### src/rtl/seq_mult_display.sv
// Sequential shift-add multiplier with a multiplexed hex seven-segment scan.
// The shown value is snapshotted at frame start so a frame never tears.
module seq_mult_display #(
   parameter  int WIDTH   = 4,
   parameter  int REFRESH = 1250,
   localparam int DIGITS  = (2*WIDTH+3)/4
) (
   input  logic               clk,
   input  logic               reset,
   input  logic [WIDTH-1:0]   i_factor_a,
   input  logic [WIDTH-1:0]   i_factor_b,
   input  logic               i_start,
   output logic               o_busy,
   output logic               o_done,
   output logic [2*WIDTH-1:0] o_product,
   output logic [6:0]         o_segments,
   output logic [DIGITS-1:0]  o_digit_sel
);

   localparam int PW = 2*WIDTH;
   localparam int NW = 4*DIGITS;
   localparam int IW = $clog2(WIDTH);
   localparam int RW = (REFRESH > 1) ? $clog2(REFRESH) : 1;
   localparam int DW = (DIGITS > 1) ? $clog2(DIGITS) : 1;

   typedef enum logic {IDLE, RUN} state_t;

   state_t         state_q, state_d;
   logic [PW-1:0]  a_q, a_d;
   logic [WIDTH-1:0] b_q, b_d;
   logic [PW-1:0]  acc_q, acc_d;
   logic [IW-1:0]  iter_q, iter_d;
   logic [PW-1:0]  prod_q, prod_d;
   logic           done_q, done_d;

   logic [RW-1:0]  ref_q, ref_d;
   logic [DW-1:0]  idx_q, idx_d;
   logic [PW-1:0]  snap_q, snap_d;
   logic [NW-1:0]  snap_pad;
   logic [3:0]     nib;
   logic           ref_wrap;
   logic           frame_wrap;

   always_ff @(posedge clk) begin
      if (reset) begin
         state_q <= IDLE;
         a_q     <= '0;
         b_q     <= '0;
         acc_q   <= '0;
         iter_q  <= '0;
         prod_q  <= '0;
         done_q  <= 1'b0;
         ref_q   <= '0;
         idx_q   <= '0;
         snap_q  <= '0;
      end else begin
         state_q <= state_d;
         a_q     <= a_d;
         b_q     <= b_d;
         acc_q   <= acc_d;
         iter_q  <= iter_d;
         prod_q  <= prod_d;
         done_q  <= done_d;
         ref_q   <= ref_d;
         idx_q   <= idx_d;
         snap_q  <= snap_d;
      end
   end

   // a_q is pre-shifted each step, so it always equals factor_a << iter
   always_comb begin
      state_d = state_q;
      a_d     = a_q;
      b_d     = b_q;
      acc_d   = acc_q;
      iter_d  = iter_q;
      prod_d  = prod_q;
      done_d  = 1'b0;
      unique case (state_q)
         IDLE: begin
            if (i_start) begin
               a_d     = PW'(i_factor_a);
               b_d     = i_factor_b;
               acc_d   = '0;
               iter_d  = '0;
               state_d = RUN;
            end
         end
         RUN: begin
            acc_d  = acc_q + (b_q[0] ? a_q : '0);
            a_d    = a_q << 1;
            b_d    = b_q >> 1;
            iter_d = iter_q + IW'(1);
            if (iter_q == IW'(WIDTH-1)) begin
               prod_d  = acc_d;
               done_d  = 1'b1;
               state_d = IDLE;
            end
         end
         default: state_d = IDLE;
      endcase
   end

   assign ref_wrap   = (ref_q == RW'(REFRESH-1));
   assign frame_wrap = ref_wrap && (idx_q == DW'(DIGITS-1));

   always_comb begin
      ref_d  = ref_wrap ? '0 : ref_q + RW'(1);
      idx_d  = idx_q;
      snap_d = snap_q;
      if (ref_wrap) begin
         idx_d = frame_wrap ? '0 : idx_q + DW'(1);
      end
      if (frame_wrap) begin
         snap_d = prod_q;
      end
   end

   assign snap_pad = NW'(snap_q);
   assign nib      = 4'(snap_pad >> {idx_q, 2'b00});

   always_comb begin
      o_segments = 7'h00;
      unique case (nib)
         4'h0: o_segments = 7'h3F;
         4'h1: o_segments = 7'h06;
         4'h2: o_segments = 7'h5B;
         4'h3: o_segments = 7'h4F;
         4'h4: o_segments = 7'h66;
         4'h5: o_segments = 7'h6D;
         4'h6: o_segments = 7'h7D;
         4'h7: o_segments = 7'h07;
         4'h8: o_segments = 7'h7F;
         4'h9: o_segments = 7'h6F;
         4'hA: o_segments = 7'h77;
         4'hB: o_segments = 7'h7C;
         4'hC: o_segments = 7'h39;
         4'hD: o_segments = 7'h5E;
         4'hE: o_segments = 7'h79;
         4'hF: o_segments = 7'h71;
      endcase
   end

   assign o_digit_sel = DIGITS'(1) << idx_q;
   assign o_busy      = (state_q == RUN);
   assign o_done      = done_q;
   assign o_product   = prod_q;

endmodule

### config.mk
export PLATFORM = ihp-sg13g2
export DESIGN_NAME = seq_mult_display
export DESIGN_NICKNAME = d
export VERILOG_FILES = /design/src/rtl/seq_mult_display.sv
export SDC_FILE = /design/constraint.sdc
export NUM_CORES = 1
export LEC_CHECK = 0
export BUFFER_PORTS_ARGS = -buffer_cell sg13g2_buf_4
export CORE_ASPECT_RATIO = 0.75
export CORE_MARGIN = 24
export CORE_UTILIZATION = 50
export DETAILED_ROUTE_END_ITERATION = 8
export PLACE_DENSITY = 0.71
export SYNTH_ARGS = -nofsm -noshare
export SYNTH_HDL_FRONTEND = slang
export SYNTH_SLANG_ARGS = --single-unit
export TNS_END_PERCENT = 30
### constraint.sdc
create_clock -name clk -period 1.2 [get_ports clk]
set_input_delay 0.24 -clock clk [delete_from_list [all_inputs] [get_ports clk]]
set_output_delay 0.24 -clock clk [all_outputs]
set_load 0.05 [all_outputs]
==> After elaboration in Yosys (flattened, before gate mapping) <==
Memory sizes are Yosys's and may differ from the RTL's.
Cells that the tools add are included.
{ "word_totals": {"register_bits": 52, "word_cells": 39, "memories": 1, "rom_bits": 112, "out_inout_bits": 19, "inputBits": 11} }
{ "mem_list": {"columns": ["memory", "words", "word_bits", "read_ports", "rd_clocked_by_memory_dff", "wr", "line", "rtl"], "rows": [
  ["(name not given)", 16, 7, 1, 0, 0, "124", "unique case (nib)"]
]} }
{ "classes": {"bitwise": 1, "reduce_logical": 4, "eq_ne": 3, "n_shift": 2, "muxes": 14, "n_addsub": 4} }
{ "ops": {"columns": ["operator", "count"], "rows": [
  ["$pmux W8 S2", 2],
  ["$mux W8", 3],
  ["$add A11 B1 Y11 const B", 1],
  ["$eq A11 B11 Y1 const B", 1],
  ["$add A8 B8 Y8", 1],
  ["$pmux W4 S2", 1],
  ["$shr A8 B3 Y4", 1],
  ["$mux W1", 4],
  ["$mux W4", 1],
  ["$pmux W2 S2", 1],
  ["$reduce_or A2 Y1", 2],
  ["$add A2 B1 Y2 const B", 1],
  ["$eq A2 B2 Y1 const B", 1],
  ["$mux W2", 1],
  ["$ne A2 B2 Y1 const B", 1],
  ["$pmux W1 S2", 1],
  ["$reduce_and A2 Y1", 1],
  ["$shl A1 B1 Y2 const A", 1],
  ["$add A1 B1 Y1 const B", 1],
  ["$logic_and A1 B1 Y1", 1],
  ["$not A1 Y1", 1]
]} }

==> Logic depth before layout (Yosys ltp) <==
Gate-level depths: netlist of the first run.
{ "logic_depth": {"depth_word": 3, "ltp_mapped": 8, "ltp_nobuf": 6} }

==> Worst setup path after synthesis of the first run <==
OpenSTA, ideal clock, no wires.
{ "synth_path": {"path_type": "flip-flop to output port", "startpoint": "register idx_q", "endpoint": "output port o_segments[3]", "path_slack_ns": -0.392, "t_required_ns": 0.960, "n_path_buf": 1, "path_stages_with_launch": 6, "arrival_ns": 1.352, "path_cell_list": "dfrbpq_1 -> inv_1 -> a21oi_1 -> buf_1 -> a21oi_1 -> o21ai_1"} }
{ "synth_via": {"elab_chain_len": 2} }
{ "synth_lines": {"columns": ["item", "line", "rtl"], "rows": [
  ["from (decl)", "37", "logic [DW-1:0] idx_q, idx_d;"],
  ["from (signal assigned)", "65", "idx_q <= idx_d;"],
  ["$shr A8 B3 Y4", "120", "assign nib = 4'(snap_pad >> {idx_q, 2'b00});"],
  ["$mem_v2 Z16 W7", null, null],
  ["to (decl)", "16", "output logic [6:0] o_segments,"]
]} }
Every way passes these cells.

==> Worst setup path in the final report of the first run <==
{ "layout_path": {"startpoint": "register idx_q", "endpoint": "output port o_segments[6]"} }
Same word-level chain as after synthesis.

==> qor.tcl, run 1 <==
set qor(finalHoldWorstSlack_ns) 0.1518
set qor(core_area_um2) 10430
set qor(critical_path.max_fanout) 5
set qor(grt_overflow) 0
set qor(finalHoldViolations) 0
set qor(slew_headroom_pct) 90.31
set qor(data_required_time_at_the_worst_endpoint_ns) 0.96
set qor(drt-initial-drc-count) 216
set qor(final_setup_violation_count) 7
set qor(cts_inserted_buffers) 9
set qor(timing.max_cap.violations) 0
set qor(largest_net_degree_at_the_start_of_global_routing) 9
set qor(criticalPathCategory) {flop to primary output}
set qor(detail_route.drc_violations) 0
set qor(pin_count) 30
set qor(leak_pwr_nw) 256.4
set qor(totalNegativeSetupSlack_ns) -1.625
set qor(power.share.combinational_pct) 5.5
set qor(placed_cell_area_um2) 6476
set qor(route.antenna.remaining_nets) 0
set qor(netlist_area_um2) 5401
set qor(first_pass_grt_wire_length_um) 15880
set qor(setup.worst_path.end_class) {primary output}
set qor(detailroute.wirelength.metal3_um) 4476
set qor(timing.clock.skew_ns) 0.009098
set qor(clock-root-buffer) {sg13g2_buf_4}
set qor(fp.dieW_um) 168.0
set qor(timing.final.crit_period_ns) 1.465
set qor(maximum_operating_frequency_mhz) 682.5
set qor(routed_wirelength_um) 9907
set qor(clock_tree.buffer_depth) 2
set qor(cts_hold_buf) 0
set qor(synth_cell_types) 28
set qor(avgSynthCellArea_um2) 15.09
set qor(cp-start-kind) {flop}
set qor(finalCritPeriodShare_pct) 122.1
set qor(die_area_um2) 23190
set qor(drt-pass1-iter-count) 4
set qor(tritoncts_sinks) 52
set qor(vdd_ir_drop_max_uv) 5909
set qor(port-buffer-count) 29
set qor(worst_slack_ns) -0.2651
set qor(postLayoutCellArea_um2) 6848
set qor(cts_max_level) 3
set qor(max_slew.worst_pin.slew_ns) 0.2429
set qor(ys.warnings.count) 1
set qor(cts.reportedPaths.clkPinSlew_ns) 0.05
set qor(postSynth.topFlopCell) {sg13g2_dfrbpq_1}
set qor(dr_vias) 2666
set qor(area_delta_synth_final_pct) 26.77
set qor(switching_share_pct) 15.57
set qor(intPower_w) 0.002757
set qor(insertedDiodeCount) 0
set qor(clockPowerShare_pct) 21.4
set qor(gp_congestion) 0.4795
set qor(drv_fanout) 0
set qor(timing.critical_path.arrival_ns) 1.23
set qor(violations) {setup timing}
set qor(dpl_worst_slack_ns) -0.05415
set qor(grt_util_all_layers_pct) 5.740
set qor(taps) 0
set qor(worstSkewPairLatency_ns) 0.24
set qor(placementRows) 23
set qor(seqPwrFrac_pct) 73.1
set qor(status) {complete, but fails checks}
set qor(slew_viol_final) 0
set qor(syn_inst) 358
set qor(ys_ff_latch) 52
set qor(die_height_um) 138.0
set qor(hp-class) {primary input to flop}
set qor(share_of_post_route_cells_with_drive_strength_above_1_pct) 15.38
set qor(rsz0062_at_grt) {yes}
set qor(total_net_switching_power_w) 0.0005086
set qor(final_net_count) 500
set qor(cts_tree) {built}
set qor(place_hpwl_um) 7575
set qor(synth_seq_area_share_pct) 47.16
set qor(avgViaCountPerCell) 5.397
set qor(cellPowerDensity_nw_per_um2) 476.9
set qor(floorplan.initialDensity_pct) 51.77
set qor(post_drt_wl_per_cell_um) 20.05
set qor(grt_antenna_before_repair) 0
set qor(routedLengthmetal2_um) 5257
set qor(via_count_of_the_first_global_routing_pass) 2707
set qor(routed-wl-metal4_um) 166
## metrics by stage
step | cells | utilization [%] | power (W)
finish | 494 | 65.63 | 0.003266
global route | 494 | 65.63 | 0.003377
CTS | 490 | 64.38 | 0.003279
detailed placement | 470 | 62.07 | 0.002593
global placement | 470 | 62.07 | 0.002591
floorplan | 409 | - | 0.002531
## final cells by class
type	instances	area, um^2
Tie cell	52	377.4
Timing Repair Buffer	89	948.9
Clock inverter	4	21.77
Fill cell	534	3585
Clock buffer	12	152.4
Multi-Input combinational cell	276	2729
Inverter	9	61.69
Sequential cell	52	2556
## power by group through the flow
stage               clock (W)  combinational (W)  sequential, W
floorplan                   0           0.000108        0.00242
global placement            0           0.000171        0.00242
detailed placement          0           0.000173        0.00242
CTS                  0.000719           0.000174        0.00239
global route         0.000790           0.000201        0.00239
finish               0.000699           0.000178        0.00239
## layout by cell type, fill, tap and decap left out, drive strengths merged
master and n:
mux2 4, and4 3, xor2 13, nand2b 15
nand3b 9, a21oi 41, or2 5, inv 13
o21ai 27, nor4 2, nand2 52, buf 101
and2 12, nor3 4, nand4 3, nand3 8
a221oi 4, xnor2 13, a22oi 7, nor2b 5
or4 2, nor2 39, a21o 4, and3 4
dfrbpq 52, tiehi 52
## flip-flops by register name, summed over array words and instances, names as in the netlist, 2 cells and up
signal,count
ref_q,11
a_q,8
acc_q,8
o_product,8
snap_pad,8
b_q,4
iter_q,2
## critical path, cell delays in order, from the launching register on
cell and delay [ns]:
sg13g2_dfrbpq_2 0.23, sg13g2_and2_1 0.09, sg13g2_a21oi_2 0.08, sg13g2_buf_2 0.11, sg13g2_buf_2 0.11, sg13g2_o21ai_1 0.08, sg13g2_a22oi_1 0.15, sg13g2_buf_8 0.13
## cells in the mapped netlist, types with 5 or more instances
cell,instances,area share (%)
sg13g2_dfrbpq_1,52,47
sg13g2_nand2_1,52,7.0
sg13g2_a21oi_1,41,6.9
sg13g2_nor2_1,39,5.2
sg13g2_o21ai_1,27,4.5
sg13g2_buf_1,19,2.6
sg13g2_nand2b_1,15,2.5
sg13g2_xnor2_1,13,3.5
sg13g2_xor2_1,13,3.5
sg13g2_and2_1,12,2.0
sg13g2_inv_1,9,0.91
sg13g2_nand3b_1,9,2.1
sg13g2_nand3_1,8,1.3
sg13g2_a22oi_1,7,1.4
sg13g2_nor2b_1,5,0.84
sg13g2_or2_1,5,0.84
## cell families after synthesis
group | after synthesis | synth area share [%]
other cells | 1 | 0.1344
simple gates | 163 | 25.90
buf+inv | 29 | 3.628
xor+xnor | 26 | 6.987
mux | 4 | 1.344
flops | 52 | 47.16
compound gates | 83 | 14.84
## what timing repair did
item	in CTS	in global routing
setup buffers	4	4
cloned	0	0
endpoints found under the setup margin	9	24
gates resized for setup	11	23
pin swaps	1	15
## worst paths after layout
kind                                           from                   endpoint  slack (ns)  cells past startpoint
worst min register to register  b_q[1]$_SDFFE_PP0P_        b_q[0]$_SDFFE_PP0P_        0.31                      2
worst max register to register  a_q[0]$_SDFFE_PP0P_  o_product[3]$_SDFFE_PP0P_        0.02                      7
worst min-delay path                          reset   snap_pad[3]$_SDFFE_PP0P_        0.15                      2
worst max-delay path             idx_q$_SDFFE_PP0P_              o_segments[6]       -0.27                      7
## layer usage
metal   share of wire [%]  GRT usage [%]  up-vias
Metal1                  -              -     1470
Metal2                 53          13.37     1154
Metal3                 45          9.934       40
Metal4                1.7              0        2
Metal5              0.071              0        -
No activity file was read; power rests on OpenSTA's default activity.
==> inputs of run 2 (changes only) <==
- ABC_CLOCK_PERIOD_IN_PS: unset -> 1200
- CORE_UTILIZATION: 50 -> 30
- PLACE_DENSITY: 0.71 -> 0.46
- RECOVER_POWER: unset -> 100
==> run 2 against run 1 <==
Against the previous run: the run still ends with setup timing unresolved; cell area up 1.7%; wire length increased by 5.9%; utilization decreased by 26 points; critical path type unchanged.
==> qor.tcl, run 2 (synthesis gave the netlist of run 1 again) <==
set qor(violations) {setup timing}
set qor(mostFrequentLayoutCell) {sg13g2_buf_1}
set qor(grt_antenna_before_repair) 0 ;# unchanged
set qor(cpPeakStageDelay_ns) 0.21 ;# -0.02 ns
set qor(intPower_w) 0.003023 ;# +9.6%
set qor(core_area_um2) 17530 ;# +68%
set qor(pin_count) 30 ;# unchanged
set qor(clock_tree.buffer_depth) 2 ;# unchanged
set qor(postLayoutCellArea_um2) 6962 ;# +1.7%
set qor(cts_tree) {built}
set qor(cts_inserted_buffers) 9 ;# unchanged
set qor(slew_viol_final) 0 ;# unchanged
set qor(power.share.combinational_pct) 5.2 ;# -0.3 points
set qor(num-fill-cells) 1135 ;# +110%
set qor(drt-initial-drc-count) 99 ;# -54%
set qor(criticalPathCategory) {flop to primary output}
set qor(critical_path.cell_chain) {buf_8 -> inv_8 -> buf_1 -> a21o_2 -> nand3_1 -> o21ai_1 -> a22oi_1 -> buf_8}
set qor(share_of_post_route_cells_with_drive_strength_above_1_pct) 12.85 ;# -2.5 points
set qor(setup.worst_path.end_class) {primary output}
set qor(drv_fanout) 0 ;# unchanged
set qor(routed_wirelength_um) 10490 ;# +5.9%
set qor(gp_congestion) 0.4825 ;# +0.63%
set qor(hp-class) {primary input to flop}
set qor(avgViaCountPerCell) 5.291 ;# -2.0%
set qor(finalCritPeriodShare_pct) 113.3 ;# -8.8 points
set qor(total_net_switching_power_w) 0.0005699 ;# +12%
set qor(critical-path-top-cell-by-count) {sg13g2_buf_8}
set qor(worst_slack_ns) -0.1592 ;# +0.1059 ns
set qor(fp.dieW_um) 202.9 ;# +21%
set qor(maximum_operating_frequency_mhz) 735.7 ;# +7.8%
set qor(largest_net_degree_at_the_start_of_global_routing) 9 ;# unchanged
set qor(slew_headroom_pct) 89.36 ;# -0.95 points
set qor(grt_overflow) 0 ;# unchanged
set qor(cts_max_level) 3 ;# unchanged
set qor(final_net_count) 515 ;# +3.0%
set qor(finalHoldViolations) 0 ;# unchanged
set qor(drt-pass1-iter-count) 4 ;# unchanged
set qor(taps) 0 ;# unchanged
set qor(first_pass_grt_wire_length_um) 17240 ;# +8.6%
set qor(worstSkewPairLatency_ns) 0.18 ;# -0.06 ns
set qor(timing.final.crit_period_ns) 1.359 ;# -0.1059 ns
set qor(insertedDiodeCount) 0 ;# unchanged
set qor(post_drt_wl_per_cell_um) 20.73 ;# +3.3%
set qor(port-buffer-count) 29 ;# unchanged
set qor(top_register) {ref_q}
set qor(final_cell_mix) {sg13g2_buf_1, sg13g2_tiehi, sg13g2_nand2_1, sg13g2_dfrbpq_1, sg13g2_a21oi_1}
set qor(status) {complete, but fails checks}
set qor(critical_path.max_fanout) 6 ;# +1
set qor(area_delta_synth_final_pct) 28.89
set qor(final_setup_violation_count) 7 ;# unchanged
set qor(cts.reportedPaths.clkPinSlew_ns) 0.03 ;# -0.02 ns
set qor(route.antenna.remaining_nets) 0 ;# unchanged
set qor(tritoncts_sinks) 52 ;# unchanged
set qor(die_height_um) 164.2 ;# +19%
set qor(switching_share_pct) 15.86 ;# +0.29 points
set qor(timing.critical_path.arrival_ns) 1.12 ;# -0.11 ns
set qor(timing.clock.skew_ns) 0.002783 ;# -0.006315 ns
set qor(via_count_of_the_first_global_routing_pass) 2957 ;# +9.2%
set qor(cellPowerDensity_nw_per_um2) 516.1 ;# +8.2%
set qor(dr_vias) 2677 ;# +0.41%
set qor(cp-start-kind) {flop}
set qor(clock-root-buffer) {sg13g2_buf_8}
set qor(grt_util_all_layers_pct) 4.423 ;# -1.3 points
set qor(placementRows) 30 ;# +30%
set qor(leak_pwr_nw) 685.8 ;# +170%
set qor(seqPwrFrac_pct) 66.8 ;# -6.3 points
set qor(timing.max_cap.violations) 0 ;# unchanged
set qor(largest_register_ffs) 11 ;# unchanged
set qor(rsz0062_at_grt) {yes}
set qor(vdd_ir_drop_max_uv) 4055 ;# -31%
set qor(floorplan.initialDensity_pct) 30.82 ;# -21 points
set qor(finalHoldWorstSlack_ns) 0.2866 ;# +0.1348 ns
set qor(die_area_um2) 33320 ;# +44%
set qor(clockPowerShare_pct) 28.0 ;# +6.6 points
set qor(detail_route.drc_violations) 0 ;# unchanged
set qor(place_hpwl_um) 8307 ;# +9.7%
set qor(placed_cell_area_um2) 6613 ;# +2.1%
set qor(data_required_time_at_the_worst_endpoint_ns) 0.96 ;# about the same
set qor(max_slew.worst_pin.slew_ns) 0.2668 ;# +0.02390 ns
set qor(critical_path.slowest_cell) {sg13g2_dfrbpq_2}
-- run 2: final cells by class --
cell class                 count  area [um^2]  share of cell area, %
timing repair buffer         104         1032                  14.83
clock buffer                   9        212.3                  3.049
sequential                    52         2553                  36.67
multi-input combinational    276         2703                  38.83
tie                           52        377.4                  5.421
clock inverter                 4        21.77                 0.3127
inverter                       9        61.69                 0.8861
-- run 2: stage by stage --
stage	TNS [ns]	setup WS [ns]	cells	total power, W	util (%)
finish	-0.9647	-0.1592	506	0.003593	39.72
global route	-2.639	-0.2587	506	0.003727	39.72
CTS	-1.028	-0.1759	505	0.003633	39.76
detailed placement	-0.1543	-0.03034	484	0.002612	37.73
global placement	-0.03139	-0.009787	484	0.002611	37.73
floorplan	-0.2619	-0.08884	409	0.002531	-
-- run 2: routing by layer --
layer / wire, um / global-route usage, % / vias up
Metal1: - / - / 1491
Metal3: 5516 / 8.360 / 21
Metal4: 85 / 0 / 2
Metal5: 1 / 0 / -
Metal2: 4883 / 9.416 / 1163
-- run 2: path summary, 6_finish.rpt --
check,startpoint,to,slack [ns],cells past startpoint
max,idx_q$_SDFFE_PP0P_,o_segments[0],-0.16,8
min,i_factor_a[0],a_q[0]$_SDFFE_PP0P_,0.29,4
max reg2reg,a_q[1]$_SDFFE_PP0P_,o_product[6]$_SDFFE_PP0P_,0,6
min reg2reg,o_product[3]$_SDFFE_PP0P_,o_product[3]$_SDFFE_PP0P_,0.30,2
-- run 2: critical path, delay by kind of cell (launching register included) --
family / cells / cell delay [ns]
AO/OA/AOI/OAI: 3 / 0.36
flip-flops: 1 / 0.21
AND/OR/NAND/NOR: 1 / 0.06
buffers and inverters: 4 / 0.32
-- run 2: power by group through the flow --
| stage | clock, W | combinational, W | sequential (W) |
|---|---|---|---|
| global placement | 0 | 0.000190 | 0.00242 |
| global route | 0.00111 | 0.000216 | 0.00240 |
| finish | 0.00101 | 0.000188 | 0.00240 |
| floorplan | 0 | 0.000108 | 0.00242 |
| detailed placement | 0 | 0.000190 | 0.00242 |
| CTS | 0.00104 | 0.000192 | 0.00240 |
-- run 2: timing repair --
| action | CTS | global route |
|---|---|---|
| setup buffers | 8 | 3 |
| pin swaps | 10 | 8 |
| hold buffers | 0 | 0 |
| setup endpoints to repair | 14 | 26 |
| gates resized for setup | 10 | 12 |
==> inputs of run 3 (changes only) <==
- PLACE_DENSITY: 0.46 -> unset
==> run 3 against run 2 <==
Against the previous run: the flow still finishes with violations (setup timing); sequential share of layout area up 0.94 points; global-route usage down 0.15 points; power down 0.70%; cell area down 2.2%; combinational power down 3%; clock-buffer cell count unchanged; hold slack worse by 0.0034 ns; largest power group unchanged.
==> qor.tcl, run 3 (synthesis gave the netlist of run 1 again) <==
set qor(status) {complete, but fails checks}
set qor(violations) {setup timing}
set qor(insertedDiodeCount) 0 ;# unchanged
set qor(pin_count) 30 ;# unchanged
set qor(worst_path_buf_inv) 2 ;# -2
set qor(final_net_count) 502 ;# -2.5%
set qor(taps) 0 ;# unchanged
set qor(cts_hold_buf) 0 ;# unchanged
set qor(grt_overflow) 0 ;# unchanged
set qor(clock_tree.buffer_depth) 2 ;# unchanged
set qor(drt-initial-drc-count) 73 ;# -26%
set qor(place_hpwl_um) 8149 ;# -1.9%
set qor(top_register) {ref_q}
set qor(final_setup_violation_count) 7 ;# unchanged
set qor(fp.dieW_um) 202.9 ;# unchanged
set qor(finalPower_w) 0.003568 ;# -0.70%
set qor(critical_path.max_fanout) 7 ;# +1
set qor(gp_congestion) 0.4890 ;# +1.3%
set qor(cp-start-kind) {flop}
set qor(dr_vias) 2665 ;# -0.45%
set qor(via_count_of_the_first_global_routing_pass) 2801 ;# -5.3%
set qor(route.antenna.remaining_nets) 0 ;# unchanged
set qor(cts_tree) {built}
set qor(detail_route.drc_violations) 0 ;# unchanged
set qor(setup.worst_path.end_class) {primary output}
set qor(cts_inserted_buffers) 9 ;# unchanged
set qor(finalCritPeriodShare_pct) 113.9 ;# +0.60 points
set qor(timing.critical_path.arrival_ns) 1.13 ;# about the same
set qor(avgViaCountPerCell) 5.406 ;# +2.2%
set qor(area_delta_synth_final_pct) 26.03
set qor(tritoncts_sinks) 52 ;# unchanged
set qor(rsz0062_at_grt) {yes}
set qor(finalNonFillerCells) 493 ;# -2.6%
set qor(critical_path.top_delay_family) {multiplexers}
set qor(worstSkewPairLatency_ns) 0.17 ;# about the same
set qor(slew_viol_final) 0 ;# unchanged
set qor(floorplan.initialDensity_pct) 30.82 ;# unchanged
set qor(timing.clock.skew_ns) 0.002574 ;# -0.0002083 ns
set qor(cellPowerDensity_nw_per_um2) 524.1 ;# +1.5%
set qor(criticalPathCategory) {flop to primary output}
set qor(finalHoldViolations) 0 ;# unchanged
set qor(dpl_worst_slack_ns) -0.04894 ;# -0.01860 ns
set qor(drv_fanout) 0 ;# unchanged
set qor(final_cell_mix) {sg13g2_buf_1, sg13g2_tiehi, sg13g2_nand2_1, sg13g2_dfrbpq_1, sg13g2_a21oi_1}
set qor(hp-class) {flop to flop}
set qor(place.detailed.instances) 476 ;# -1.7%
set qor(cpPeakStageDelay_ns) 0.25 ;# +0.04 ns
set qor(data_required_time_at_the_worst_endpoint_ns) 0.96 ;# about the same
set qor(vdd_ir_drop_max_uv) 14320 ;# +250%
set qor(critical-path-top-cell-by-count) {sg13g2_o21ai_1}
set qor(grt_util_all_layers_pct) 4.274 ;# -0.15 points
set qor(die_area_um2) 33320 ;# unchanged
set qor(totalNegativeSetupSlack_ns) -1.032 ;# -0.06755 ns
set qor(clock-root-buffer) {sg13g2_buf_8}
set qor(drt-pass1-iter-count) 4 ;# unchanged
set qor(final_util_pct) 38.84 ;# -0.88 points
set qor(post_drt_wl_per_cell_um) 20.44 ;# -1.4%
set qor(num-fill-cells) 1153 ;# +1.6%
set qor(first_pass_grt_wire_length_um) 16760 ;# -2.8%
set qor(critical_path.slowest_cell) {sg13g2_mux2_2}
set qor(worst_slack_ns) -0.1665 ;# -0.007213 ns
set qor(core_area_um2) 17530 ;# unchanged
set qor(maximum_operating_frequency_mhz) 731.8 ;# -0.53%
set qor(slew_headroom_pct) 89.87 ;# +0.51 points
set qor(critical_path.cell_chain) {mux2_2 -> buf_8 -> xor2_1 -> o21ai_1 -> o21ai_1 -> buf_4}
set qor(leak_pwr_nw) 690.0 ;# +0.62%
set qor(timing.final.crit_period_ns) 1.366 ;# +0.007213 ns
set qor(largest_net_degree_at_the_start_of_global_routing) 9 ;# unchanged
set qor(port-buffer-count) 29 ;# unchanged
set qor(die_height_um) 164.2 ;# unchanged
set qor(cts_max_level) 3 ;# unchanged
set qor(placementRows) 30 ;# unchanged
set qor(cts.reportedPaths.clkPinSlew_ns) 0.03 ;# about the same
set qor(largest_register_ffs) 11 ;# unchanged
set qor(grt_antenna_before_repair) 0 ;# unchanged
set qor(mostFrequentLayoutCell) {sg13g2_buf_1}
set qor(timing.max_cap.violations) 0 ;# unchanged
set qor(routed_wirelength_um) 10080 ;# -3.9%
set qor(share_of_post_route_cells_with_drive_strength_above_1_pct) 11.36 ;# -1.5 points
set qor(max_slew.worst_pin.slew_ns) 0.2540 ;# -0.01274 ns
==> run 3: what timing repair did <==
item                                    in CTS  in global routing
setup buffers                                4                  1
pin swaps                                    6                 12
gates resized for setup                      9                 19
endpoints found under the setup margin      12                 25
==> run 3: stage by stage <==
stage | area, um^2 | hold WS (ns)
after floorplan | 5850 | 0.2819
after global placement | 6552 | 0.2761
after detailed placement | 6552 | 0.2792
after CTS | 6868 | 0.2139
after global routing | 6808 | 0.2758
final | 6808 | 0.2832
==> run 3: path summary, 6_finish.rpt <==
path	start	end	slack [ns]	cells after the start
worst max-delay path	idx_q$_SDFFE_PP0P_	o_segments[3]	-0.17	6
worst min-delay path	ref_q[0]$_SDFF_PP0_	ref_q[0]$_SDFF_PP0_	0.28	1
worst max register to register	a_q[1]$_SDFFE_PP0P_	acc_q[3]$_SDFFE_PP0P_	0.02	9
worst min register to register	ref_q[0]$_SDFF_PP0_	ref_q[0]$_SDFF_PP0_	0.28	1
==> run 3: metal layers <==
layer	wire length (um)	vias up	GRT usage (%)
Metal4	131	0	0
Metal1	-	1471	-
Metal5	0	-	0
Metal2	5209	1166	10.24
Metal3	4733	28	7.215
==> run 3: report_power, final <==
part           total [W]  internal [W]  switching, W
Clock           0.000983      0.000562      0.000421
Combinational   0.000182     0.0000729      0.000109
Sequential       0.00240       0.00238     0.0000176
==> run 3: layout make-up <==
type	instances	area [um^2]	area share, %
sequential	52	2560	37.61
clock inverter	4	21.77	0.3198
timing repair buffer	91	887.2	13.03
tie	52	377.4	5.544
clock buffer	9	212.3	3.118
inverter	9	61.69	0.9062
multi-input combinational	276	2687	39.47
